### src/rtl/lcms_dac_serial_rx.sv
// lcms_dac_serial_rx
// Receive-side model of the two DAC serial links (shared DAC_SCLK, per-link
// SYNC/DIN). The links are oversampled on dac_sm_clk and decoded as 16-bit,
// MSB-first frames. Data words land in a 16-entry shadow register file.
// Control words and framing errors are reported.
//
// Strobe semantics: wr1_valid, wr2_valid, ctrl_valid[n] and err_pulse[n] are
// single-cycle pulses with no back-pressure. The value registers that go with
// each pulse are wr_ch, wr_dataN and ctrl_word. They update in the same cycle
// as the pulse and hold their value until the next commit.
//
// Ports:
//   dac_sm_clk, reset         system clock, synchronous active-high reset
//   DAC_SCLK                  shared serial clock, data valid on falling edge
//   DAC1_SYNC/DIN, DAC2_SYNC/DIN  per-link frame strobe (active-low) and data
//   wr1_valid, wr2_valid      data-word commit pulses
//   wr_ch                     {link2 ch, link1 ch} of last data commit per link
//   wr_data1, wr_data2        last committed data per link
//   ctrl_valid, ctrl_word     control-word pulse per link, last control payload
//   err_pulse, err_sticky     framing error pulse / sticky flag per link
//   err_clr                   clears err_sticky (a coincident new error wins)
//   rd_addr, rd_data          shadow readback, one-cycle registered latency
//   frame_cnt1, frame_cnt2    committed frames per link, wrapping
module lcms_dac_serial_rx #(
  parameter int SYNC_STAGES = 2,
  parameter int FRAME_BITS  = 16
) (
  input  logic        dac_sm_clk,
  input  logic        reset,
  input  logic        DAC_SCLK,
  input  logic        DAC1_SYNC,
  input  logic        DAC1_DIN,
  input  logic        DAC2_SYNC,
  input  logic        DAC2_DIN,
  output logic        wr1_valid,
  output logic        wr2_valid,
  output logic [5:0]  wr_ch,
  output logic [11:0] wr_data1,
  output logic [11:0] wr_data2,
  output logic [1:0]  ctrl_valid,
  output logic [14:0] ctrl_word,
  output logic [1:0]  err_pulse,
  output logic [1:0]  err_sticky,
  input  logic        err_clr,
  input  logic [3:0]  rd_addr,
  output logic [11:0] rd_data,
  output logic [15:0] frame_cnt1,
  output logic [15:0] frame_cnt2
);

  localparam logic [3:0] LAST_BIT = 4'(FRAME_BITS - 1);

  typedef enum logic [1:0] {WAIT_HIGH, IDLE, SHIFT, DONE} state_t;

  // ---------------------------------------------------------------------------
  // Input synchronizers
  // ---------------------------------------------------------------------------
  logic [SYNC_STAGES-1:0] sclk_sr, sync1_sr, din1_sr, sync2_sr, din2_sr;
  // The priming chain fills with ones after reset. Once it is full, the data
  // synchronizers hold only real samples and no longer hold reset values.
  logic [SYNC_STAGES-1:0] prime_sr;
  logic                   sclk_d;
  logic [1:0]             sync_d;

  always_ff @(posedge dac_sm_clk) begin
    if (reset) begin
      sclk_sr  <= '1;
      sync1_sr <= '1;
      sync2_sr <= '1;
      din1_sr  <= '0;
      din2_sr  <= '0;
      prime_sr <= '0;
      sclk_d   <= 1'b1;
      sync_d   <= 2'b11;
    end else begin
      sclk_sr[0]  <= DAC_SCLK;
      sync1_sr[0] <= DAC1_SYNC;
      sync2_sr[0] <= DAC2_SYNC;
      din1_sr[0]  <= DAC1_DIN;
      din2_sr[0]  <= DAC2_DIN;
      prime_sr[0] <= 1'b1;
      for (int i = 1; i < SYNC_STAGES; i++) begin
        sclk_sr[i]  <= sclk_sr[i-1];
        sync1_sr[i] <= sync1_sr[i-1];
        sync2_sr[i] <= sync2_sr[i-1];
        din1_sr[i]  <= din1_sr[i-1];
        din2_sr[i]  <= din2_sr[i-1];
        prime_sr[i] <= prime_sr[i-1];
      end
      sclk_d <= sclk_sr[SYNC_STAGES-1];
      sync_d <= {sync2_sr[SYNC_STAGES-1], sync1_sr[SYNC_STAGES-1]};
    end
  end

  logic       sclk_s, sclk_fall, primed;
  logic [1:0] sync_s, din_s, sync_fall, sync_rise;

  assign sclk_s    = sclk_sr[SYNC_STAGES-1];
  assign sclk_fall = sclk_d & ~sclk_s;
  assign primed    = prime_sr[SYNC_STAGES-1];
  assign sync_s    = {sync2_sr[SYNC_STAGES-1], sync1_sr[SYNC_STAGES-1]};
  assign din_s     = {din2_sr[SYNC_STAGES-1], din1_sr[SYNC_STAGES-1]};
  assign sync_fall = sync_d & ~sync_s;
  assign sync_rise = ~sync_d & sync_s;

  // ---------------------------------------------------------------------------
  // Per-link frame FSMs (index 0 = DAC1, 1 = DAC2)
  // ---------------------------------------------------------------------------
  state_t      state     [2];
  state_t      state_nxt [2];
  logic [14:0] shreg     [2];
  logic [14:0] shreg_nxt [2];
  logic [3:0]  cnt       [2];
  logic [3:0]  cnt_nxt   [2];
  logic [15:0] frame     [2];
  logic [1:0]  ovr, ovr_nxt, commit, err;

  always_ff @(posedge dac_sm_clk) begin
    if (reset) begin
      for (int l = 0; l < 2; l++) begin
        state[l] <= WAIT_HIGH;
        shreg[l] <= '0;
        cnt[l]   <= '0;
      end
      ovr <= '0;
    end else begin
      for (int l = 0; l < 2; l++) begin
        state[l] <= state_nxt[l];
        shreg[l] <= shreg_nxt[l];
        cnt[l]   <= cnt_nxt[l];
      end
      ovr <= ovr_nxt;
    end
  end

  always_comb begin
    for (int l = 0; l < 2; l++) begin
      state_nxt[l] = state[l];
      shreg_nxt[l] = shreg[l];
      cnt_nxt[l]   = cnt[l];
      ovr_nxt[l]   = ovr[l];
      commit[l]    = 1'b0;
      err[l]       = 1'b0;
      // Frame word as it stands with the current DIN shifted in. This is the
      // committed word when the last bit arrives.
      frame[l]     = {shreg[l], din_s[l]};
      case (state[l])
        // Leave only on a genuine high level. This avoids treating SYNC that
        // was already low across reset as a new frame start.
        WAIT_HIGH: if (primed && sync_s[l]) state_nxt[l] = IDLE;
        IDLE: begin
          if (sync_fall[l]) begin
            shreg_nxt[l] = '0;
            cnt_nxt[l]   = '0;
            ovr_nxt[l]   = 1'b0;
            state_nxt[l] = SHIFT;
          end
        end
        SHIFT: begin
          if (sync_rise[l]) begin
            err[l]       = (cnt[l] != 4'd0);
            state_nxt[l] = IDLE;
          end else if (sclk_fall) begin
            shreg_nxt[l] = frame[l][14:0];
            cnt_nxt[l]   = cnt[l] + 4'd1;
            if (cnt[l] == LAST_BIT) begin
              commit[l]    = 1'b1;
              state_nxt[l] = DONE;
            end
          end
        end
        DONE: begin
          if (sync_rise[l]) begin
            err[l]       = ovr[l];
            state_nxt[l] = IDLE;
          end else if (sclk_fall) begin
            ovr_nxt[l] = 1'b1;
          end
        end
        default: state_nxt[l] = WAIT_HIGH;
      endcase
    end
  end

  // ---------------------------------------------------------------------------
  // Commit, decode, shadow file and status
  // ---------------------------------------------------------------------------
  logic [11:0] shadow [16];

  always_ff @(posedge dac_sm_clk) begin
    if (reset) begin
      wr1_valid  <= 1'b0;
      wr2_valid  <= 1'b0;
      wr_ch      <= '0;
      wr_data1   <= '0;
      wr_data2   <= '0;
      ctrl_valid <= '0;
      ctrl_word  <= '0;
      err_pulse  <= '0;
      err_sticky <= '0;
      rd_data    <= '0;
      frame_cnt1 <= '0;
      frame_cnt2 <= '0;
      for (int i = 0; i < 16; i++) shadow[i] <= '0;
    end else begin
      wr1_valid  <= commit[0] & ~frame[0][15];
      wr2_valid  <= commit[1] & ~frame[1][15];
      ctrl_valid <= commit & {frame[1][15], frame[0][15]};
      err_pulse  <= err;
      // A new error takes priority over a coincident clear.
      err_sticky <= err | (err_sticky & {2{~err_clr}});
      // The read uses the pre-write value on a same-address collision.
      rd_data    <= shadow[rd_addr];

      if (commit[0]) begin
        frame_cnt1 <= frame_cnt1 + 16'd1;
        if (!frame[0][15]) begin
          wr_ch[2:0]                        <= frame[0][14:12];
          wr_data1                          <= frame[0][11:0];
          shadow[{1'b0, frame[0][14:12]}]   <= frame[0][11:0];
        end
      end
      if (commit[1]) begin
        frame_cnt2 <= frame_cnt2 + 16'd1;
        if (!frame[1][15]) begin
          wr_ch[5:3]                        <= frame[1][14:12];
          wr_data2                          <= frame[1][11:0];
          shadow[{1'b1, frame[1][14:12]}]   <= frame[1][11:0];
        end
      end

      // Link 1 takes priority when both links deliver a control word together.
      if (commit[0] && frame[0][15])      ctrl_word <= frame[0][14:0];
      else if (commit[1] && frame[1][15]) ctrl_word <= frame[1][14:0];
    end
  end

endmodule

### config.mk
export PLATFORM = ihp-sg13g2
export DESIGN_NAME = lcms_dac_serial_rx
export DESIGN_NICKNAME = d
export VERILOG_FILES = /design/src/rtl/lcms_dac_serial_rx.sv
export SDC_FILE = /design/constraint.sdc
export NUM_CORES = 1
export LEC_CHECK = 0
export ABC_AREA = 1
export ABC_CLOCK_PERIOD_IN_PS = 2400
export BUFFER_PORTS_ARGS = -buffer_cell sg13g2_buf_2
export CORE_MARGIN = 25
export CORE_UTILIZATION = 50
export CTS_CLUSTER_SIZE = 6
export DETAILED_ROUTE_END_ITERATION = 7
export GPL_TIMING_DRIVEN = 0
export PLACE_DENSITY_LB_ADDON = 0.2
export SETUP_SLACK_MARGIN = 0.05
export SYNTH_ARGS = -nofsm -noshare
export SYNTH_HDL_FRONTEND = slang
export SYNTH_SLANG_ARGS = --single-unit
### constraint.sdc
create_clock -name dac_sm_clk -period 2.4 [get_ports dac_sm_clk]
set_clock_uncertainty 0.15 [all_clocks]
set_input_delay 0.12 -clock dac_sm_clk [delete_from_list [all_inputs] [get_ports dac_sm_clk]]
set_output_delay 0.12 -clock dac_sm_clk [all_outputs]
set_load 0.01 [all_outputs]
==> flow_summary.toml, run 1 <==
[global_route]
first_global_vias = 14400
antenna_found_initial = 0
grt.total_usage_pct = 11.5
grt_max_degree = 17
grt_pass1_wl_mm = 110
gr-total-overflow = 0

[yosys]
synth-simple-area-share_pct = 19.8
seq_area_frac_synth_pct = 59.1
synth_cell_types = 27
synth_comb_area_leader = "simple AND/OR/NAND/NOR gates"
syn_area_mm2 = 0.0288
synth_compound_area_share_pct = 15.5
synth_area_per_cell_um2 = 16.3
synth_xor_area_share_pct = 0
yosys_warnings = 1
ys_ff_latch = 348
syn-instance-count = 1773
synthMuxAreaShare_pct = 0

[worst_setup_path]
path_cells = "inv_1 -> nor2_2 -> buf_4 -> buf_2 -> nand3_1 -> nor2_2 -> inv_2 -> nor2_1 -> inv_1 -> nor3_2 -> buf_8 -> nand2_1 -> buf_2 -> buf_1 -> o21ai_1"
critPathSlowestCell = "dfrbpq_1"
reg2reg_from = "state[0][1]"
critPathCaptureType = "register"
worstSetupStartpoint = "state[0][1]"
cp_data_arrival_time_ps = 2280
worstSetupPathType = "register to register"
critical-path-max-stage-delay_ps = 210
critPathMaxFanout = 8
cp-start-kind = "register"
critPathRequiredTime_ps = 2490

[min_path]
min-delay-start = "DAC2_SYNC"
holdCritPathClass = "input pin to register"

[sta]
setup_viol = 0
hold_viol_final = 0
period_share_pct = 91.1
worstMarginPinSlew_ps = 375
drv_fanout = 1
fin_ws_ps = 214
holdWs_ps = 106
timing.fmax_ghz = 0.457
period_needed_ps = 2190
relSlewSlack_pct = 85.0
rsz0062_at_grt = "no"
maxSlewViolCount = 0

[place]
io_buffers = 105
dpl_cell_area_mm2 = 0.0333
placed_cells = 2357
gp_congestion = 0.495
hpwlAfterDp_mm = 58.8
post-place-ws_ps = -44.8

[floorplanning]
core_mm2 = 0.0570
io_pins = 109
nWellTaps = 0
die_w_um = 290
dieHeight_um = 290
dieArea_mm2 = 0.0842
initial_core_util_pct = 50.5
num_rows = 63

[cells_and_area]
fin_nets = 2468
final_layout_size_suffix_gt1_share_pct = 10.8
syn_to_final_growth_pct = 29.3
final_area_mm2 = 0.0373
final_cell_mix = "dfrbpq_1 (348), tiehi (348), nand2_1 (301)"
nFillCells = 2867
diodes = 0
instances_no_fill = 2460

[clock_tree]
clock_latency_ps = 390
htree_levels = 4
clkSinkCount = 348
cts_tree = "built"
clkSlewWorstSetupHoldPaths_ps = 20
root_buffer = "buf_8"
numCtsBuffers = 75
cts_buffer_depth = 3

[route]
num_vias = 14800
drt-total-wl_mm = 75.3
drc = 0
dr.pass1.iters = 5
drt_iter0_markers = 1181
vias_per_cell = 6.04
drtAntennaViolNets = 0
wl_per_cell_um = 30.6

[power_and_ir_drop]
vdd_ir_drop_max_mv = 14.8
p_leak_nw = 1460
powerDensity_mw_per_mm2 = 443

[outcome]
violations = "max-fanout violations"
status = "complete, but fails checks"

[job]
cap_violations = 0
==> sequential cells by signal, summed over array words and instances (netlist names), 4 cells and up <==
name / count
shadow: 192
shreg: 30
frame_cnt1: 16
frame_cnt2: 16
ctrl_word: 15
rd_data: 12
wr_data1: 12
wr_data2: 12
cnt: 8
wr_ch: 6
state: 4
==> through the flow <==
stage          setup TNS [ps]  util, %  power (mW)
2_1_floorplan               0        -        9.00
3_3_place_gp                0     56.6        9.43
3_5_place_dp             -859     58.3        9.64
4_1_cts                     0     65.0        16.5
5_1_grt                     0     65.3        16.9
6_report                    0     65.3        16.5
==> power breakdown <==
part	total [mW]	switching (mW)	internal [mW]
clock network	6.88	2.02	4.86
registers	8.22	0.105	8.12
logic	1.41	1.07	0.342
total	16.5	3.19	13.3
==> area by class of cell <==
type	instances	area, um2	share of cell area, %
sequential	348	17000	45.7
multi-input combinational	1187	10200	27.4
clock buffer	81	3650	9.80
tie	348	2530	6.78
timing repair buffer	259	2230	5.97
buffer	115	922	2.47
inverter	122	675	1.81
==> metal layers <==
| metal | track usage (%) | up-vias | routed length, um |
|---|---|---|---|
| Metal5 | 0.0446 | - | 132 |
| Metal3 | 18.0 | 823 | 32600 |
| Metal4 | 0.957 | 16 | 6810 |
| Metal1 | - | 7222 | - |
| Metal2 | 28.0 | 6788 | 35800 |
==> repair_timing <==
action                                  CTS  global route
pin swaps                                 3             8
gates cloned                              0             0
endpoints found under the setup margin   73           134
resized for setup                         1            28
hold endpoints to repair                 18             0
setup buffers                             4             9
hold buffers                              9             0
==> cell usage after synthesis <==
cell	n	area share, %
a21o_1	3	0.13
a21oi_1	169	5.3
a221oi_1	9	0.45
a22oi_1	6	0.23
and2_1	9	0.28
and3_1	2	0.088
buf_1	85	2.1
buf_2	24	0.76
buf_4	6	0.30
dfrbpq_1	348	59
inv_1	118	2.2
inv_2	4	0.10
nand2_1	302	7.6
nand2_2	4	0.15
nand2b_1	81	2.5
nand3_1	122	3.8
nand3b_1	1	0.044
nand4_1	1	0.038
nor2_1	103	2.6
nor2_2	6	0.23
nor2b_1	10	0.31
nor3_1	50	1.6
nor3_2	6	0.34
nor4_1	2	0.076
o21ai_1	299	9.4
or2_1	2	0.063
tiehi	1	0.025
==> worst paths after layout <==
check	to	slack (ps)	cells past startpoint
setup / recovery	shadow[2][10]	210	15
hold / removal	sync2_sr[0]	110	3
setup reg to reg	shadow[2][10]	210	15
hold reg to reg	din1_sr[1]	110	1
==> cells by family after synthesis <==
| logic type | Yosys count |
|---|---|
| buffers and inverters | 237 |
| other | 1 |
| AND/OR/NAND/NOR | 701 |
| flip-flops | 348 |
| AO/OA/AOI/OAI | 486 |
==> worst max-delay path: cells and delay by family (launching register included) <==
family / cells / cell delay, ps
compound gates: 1 / 150
buf+inv: 8 / 910
flops: 1 / 210
simple gates: 6 / 610
Note: power is estimated with default switching activity, not from simulation.
==> run 2, diff against run 1 <==
--- a/config.mk
+++ b/config.mk
@@ -6,13 +6,14 @@
 export NUM_CORES = 1
 export LEC_CHECK = 0
 export ABC_AREA = 1
-export ABC_CLOCK_PERIOD_IN_PS = 2400
+export ABC_CLOCK_PERIOD_IN_PS = 1900
 export BUFFER_PORTS_ARGS = -buffer_cell sg13g2_buf_2
 export CORE_MARGIN = 25
 export CORE_UTILIZATION = 50
 export CTS_CLUSTER_SIZE = 6
 export DETAILED_ROUTE_END_ITERATION = 7
 export GPL_TIMING_DRIVEN = 0
+export MAX_ROUTING_LAYER = Metal4
 export PLACE_DENSITY_LB_ADDON = 0.2
 export SETUP_SLACK_MARGIN = 0.05
 export SYNTH_ARGS = -nofsm -noshare
==> constraint.sdc (replaced) <==
create_clock -name dac_sm_clk -period 1.9 [get_ports dac_sm_clk]
set_clock_uncertainty 0.15 [all_clocks]
set_input_delay 0.095 -clock dac_sm_clk [delete_from_list [all_inputs] [get_ports dac_sm_clk]]
set_output_delay 0.095 -clock dac_sm_clk [all_outputs]
set_load 0.01 [all_outputs]
==> run 2 against run 1 <==
  * The run still ends with max-fanout violations unresolved
  * Register-to-register slack got worse by 170 ps
  * Worst hold slack worse by 24 ps
  * Combinational power is 41% higher
  * Critical endpoint is now shadow[5][7]
==> flow_summary.toml, run 2 (synthesized netlist as in run 1, its figures left out) <==
[sta]
setup_viol = 0
timing.fmax_ghz = 0.539
period_share_pct = 97.6
hold_viol_final = 0
holdWs_ps = 81.4
worstMarginPinSlew_ps = 381
maxSlewViolCount = 0
rsz0062_at_grt = "yes"
drv_fanout = 1
relSlewSlack_pct = 84.8
period_needed_ps = 1850

[route]
drtAntennaViolNets = 0
num_vias = 15500
dr.pass1.iters = 5
vias_per_cell = 6.08
drt_iter0_markers = 1490
drt-total-wl_mm = 80.4
wl_per_cell_um = 31.4
drc = 0

[global_route]
grt_pass1_wl_mm = 112
grt_max_degree = 17
gr-total-overflow = 0
first_global_vias = 14800
grt.total_usage_pct = 16.1
antenna_found_initial = 0

[floorplanning]
io_pins = 109
dieHeight_um = 290
core_mm2 = 0.0570
die_w_um = 290
initial_core_util_pct = 50.5
dieArea_mm2 = 0.0842
num_rows = 63
nWellTaps = 0

[cells_and_area]
largest_registers = "shadow x192, shreg x30"
syn_to_final_growth_pct = 38.8
fin_nets = 2565
final_cell_mix = "tiehi (348), dfrbpq_1 (346), o21ai_1 (299)"
top_register = "shadow"
largest_reg_flops = 192
diodes = 0
post-route-util_pct = 70.2
final_layout_size_suffix_gt1_share_pct = 17.8
mostFrequentLayoutCell = "tiehi"

[clock_tree]
cts_buffer_depth = 3
root_buffer = "buf_8"
clkSinkCount = 348
clock_latency_ps = 390
htree_levels = 4
cts_tree = "built"
clkSlewWorstSetupHoldPaths_ps = 20
numCtsBuffers = 75

[power_and_ir_drop]
powerDensity_mw_per_mm2 = 527
vdd_ir_drop_max_mv = 18.4
p_leak_nw = 1370
total_power_mw = 21.1

[place]
io_buffers = 105
gp_congestion = 0.612
hpwlAfterDp_mm = 58.8

[min_path]
holdCritPathClass = "input pin to register"
min_path_cells = 3

[worst_setup_path]
cp_data_arrival_time_ps = 1960
critPathRequiredTime_ps = 2000
worstSetupPathType = "register to register"
critPathMaxFanout = 8
reg2reg_depth = 16
critPathCaptureType = "register"
cp-start-kind = "register"

[outcome]
status = "complete, but fails checks"
violations = "max-fanout violations"

[job]
cap_violations = 0
run 2: cell type report:
class	instances	area, um2
Timing Repair Buffer	356	4090
Sequential cell	348	17100
Inverter	122	704
Buffer	115	1340
Clock buffer	81	3650
Multi-Input combinational cell	1187	10700
Fill cell	2558	17000
Tie cell	348	2530
run 2: metal layers:
metal	track usage (%)	wire length [um]
Metal2	28.8	38900
Metal5	-	0
Metal4	1.08	7950
Metal3	18.1	33600
run 2: power breakdown:
part	switching, mW	internal (mW)
Clock	2.58	6.14
Combinational	1.42	0.570
Sequential	0.136	10.3
run 2: repair_timing:
action,in CTS,in global routing
endpoints found under the setup margin,256,246
setup buffers,51,61
resized for setup,142,216
hold buffers,12,1
pin swaps,25,34
endpoints found under the hold margin,39,6
run 2: final timing paths:
check	from	endpoint	slack, ps
setup / recovery	cnt[0][0]	shadow[5][7]	50
hold / removal	DAC2_SYNC	sync2_sr[0]	80
setup reg to reg	cnt[0][0]	shadow[5][7]	50
hold reg to reg	din1_sr[0]	din1_sr[1]	110
run 2: per-stage QoR:
step	cell area [um2]	setup TNS, ps	instances	worst slack, ps
4_1_cts	38200	-1.65	2501	-1.65
6_report	40000	0	2557	45.8
3_3_place_gp	32300	-32120	2225	-278
3_5_place_dp	33300	-99510	2357	-545
5_1_grt	40000	-2210	2557	-79.7
2_1_floorplan	31300	0	2120	299
run 2: worst max-delay path, cell delays in order (launching register included):
cell      delay, ps
dfrbpq_1        210
nand2_2          80
nor2_1          120
nand2_1         100
nor2_2          110
buf_2           110
inv_2            30
nor2_2           80
inv_2            60
nor2_2           80
nand2_2         100
inv_4            80
a21oi_2         100
buf_8           120
buf_16           80
nand2_1          50
o21ai_1          50
==> run 3, diff against run 2 <==
--- a/config.mk
+++ b/config.mk
@@ -6,7 +6,7 @@
 export NUM_CORES = 1
 export LEC_CHECK = 0
 export ABC_AREA = 1
-export ABC_CLOCK_PERIOD_IN_PS = 1900
+export ABC_CLOCK_PERIOD_IN_PS = 2200
 export BUFFER_PORTS_ARGS = -buffer_cell sg13g2_buf_2
 export CORE_MARGIN = 25
 export CORE_UTILIZATION = 50
==> constraint.sdc (replaced) <==
create_clock -name dac_sm_clk -period 2.2 [get_ports dac_sm_clk]
set_clock_uncertainty 0.15 [all_clocks]
set_input_delay 0.11 -clock dac_sm_clk [delete_from_list [all_inputs] [get_ports dac_sm_clk]]
set_output_delay 0.11 -clock dac_sm_clk [all_outputs]
set_load 0.01 [all_outputs]
==> run 3 against run 2 <==
  * The run still ends with max-fanout violations unresolved
  * Critical endpoint is now frame_cnt1[8]
  * Highest routed layer unchanged
  * Sequential share of layout area grew 2.9 points
  * Final cell count decreased by 3.1%
  * First-iteration DRC count is 23% lower
  * Maximum frequency is 7.9% lower
  * Clock-buffer cell count is the same
==> flow_summary.toml, run 3 (synthesized netlist as in run 1, its figures left out) <==
[floorplanning]
dieHeight_um = 290
die_w_um = 290
dieArea_mm2 = 0.0842
nWellTaps = 0
num_rows = 63
io_pins = 109
initial_core_util_pct = 50.5
core_mm2 = 0.0570

[route]
drc = 0
num_vias = 14800
top_layer = "Metal4"
wl_per_cell_um = 30.6
drt_iter0_markers = 1151
dr.pass1.iters = 7
wl_metal2_mm = 36.4
vias_per_cell = 5.97
wl_metal3_mm = 32.7
wl_metal4_mm = 6.67
drtAntennaViolNets = 0
drt-total-wl_mm = 75.7

[power_and_ir_drop]
powerDensity_mw_per_mm2 = 481
total_power_mw = 18.0
vdd_ir_drop_max_mv = 16.1
p_leak_nw = 1450

[cells_and_area]
top_register = "shadow"
diodes = 0
nFillCells = 2840
fin_nets = 2485
final_layout_size_suffix_gt1_share_pct = 11.8
mostFrequentLayoutCell = "tiehi"
final_area_mm2 = 0.0375
post-route-util_pct = 65.7
largest_reg_flops = 192
final_cell_mix = "tiehi (348), dfrbpq_1 (347), nand2_1 (299), o21ai_1 (299), buf_1 (208)"
multi_input_area_mm2 = 0.0102
largest_registers = "shadow x192, shreg x30"
final-seq-area_mm2 = 0.0170
instances_no_fill = 2477
syn_to_final_growth_pct = 30.0

[worst_setup_path]
cp-start-kind = "register"
path_cells = "buf_4 -> nor2_2 -> buf_4 -> buf_8 -> nand3_1 -> nor2_2 -> buf_8 -> nand3_1 -> buf_1 -> buf_1 -> buf_1 -> buf_1 -> buf_1 -> buf_1 -> buf_1 -> buf_1 -> nor2_1 -> nor2_1 -> nor3_1"
worstSetupPathType = "register to register"
cp_data_arrival_time_ps = 2120
critPathRequiredTime_ps = 2310
critical-path-max-stage-delay_ps = 160
critPathMaxFanout = 8
critical_path.most_common_cell = "buf_1"
reg2reg_from = "state[0][0]"
critPathSlowestCell = "dfrbpq_1"
r2r_end = "frame_cnt1[8]"
timing.reg2reg.setup_slack_ps = 190
critPathCaptureType = "register"
reg2reg_depth = 19

[sta]
setup_viol = 0
tns_ps = 0
maxSlewViolCount = 0
drv_fanout = 1
holdWs_ps = 95.4
period_share_pct = 91.5
timing.fmax_ghz = 0.497
hold_viol_final = 0
relSlewSlack_pct = 84.8
rsz0062_at_grt = "no"
worstMarginPinSlew_ps = 382
period_needed_ps = 2010
fin_ws_ps = 186

[clock_tree]
root_buffer = "buf_8"
cts_tree = "built"
clkSinkCount = 348
htree_levels = 4
cts_buffer_depth = 3
numCtsBuffers = 75
clock_latency_ps = 390
clkSlewWorstSetupHoldPaths_ps = 20

[global_route]
grt.total_usage_pct = 15.9
grt_max_degree = 17
first_global_vias = 14600
gr-total-overflow = 0
antenna_found_initial = 0
grt_pass1_wl_mm = 110

[outcome]
violations = "max-fanout violations"
status = "complete, but fails checks"

[place]
hpwlAfterDp_mm = 58.8
placed_cells = 2357
dpl_cell_area_mm2 = 0.0333
post-place-ws_ps = -245
io_buffers = 105
gp_congestion = 0.612

[min_path]
holdCritPathClass = "input pin to register"
hold-path-endpoint = "sync2_sr[0]"
min-delay-start = "DAC2_SYNC"
min_path_cells = 3

[job]
cap_violations = 0
-- run 3: cell count changes in the layout (fill, tap and decap cells not counted), sizes merged --
| cell | delta |
|---|---|
| buf | -77 |
| dlygate4sd3 | -3 |
-- run 3: layout make-up --
class | count | share of cell area (%)
multi-input combinational | 1187 | 27.3
clock buffer | 81 | 9.74
tie | 348 | 6.74
timing repair buffer | 276 | 6.41
buffer | 115 | 2.48
sequential | 348 | 45.5
inverter | 122 | 1.82
-- run 3: worst max-delay path by stage --
stage,startpoint,to,slack [ps],cells past startpoint
CTS,state[0][1],frame_cnt1[15],40,14
global placement,state[0][3],shadow[14][6],20,14
finish,state[0][0],frame_cnt1[8],190,19
detailed placement,state[0][1],shadow[5][6],-240,16
global route,state[0][0],frame_cnt1[8],20,19
floorplan,state[0][1],frame_cnt1[13],600,12
-- run 3: repair_timing --
action                                 in CTS  in global routing
setup buffers                               7                 22
setup endpoints to repair                 155                174
gates resized for setup                    22                 39
pin swaps                                   4                 12
hold buffers                               10                  0
endpoints found under the hold margin      19                  0
-- run 3: critical path: cells and delay by family, from the launching register on --
family	cells	cell delay, ps
simple gates	7	630
buf+inv	12	950
flops	1	160
-- run 3: power by group --
group,switching [mW],total (mW),internal (mW)
Sequential,0.115,8.97,8.86
Clock,2.21,7.51,5.30
Combinational,1.18,1.56,0.387
Total,3.50,18.0,14.5
-- run 3: metal layers --
layer   vias to the layer above  GRT usage [%]
Metal3                      720           18.1
Metal1                     7247              -
Metal4                        0          0.977
Metal2                     6824           28.1
Metal5                        -              -
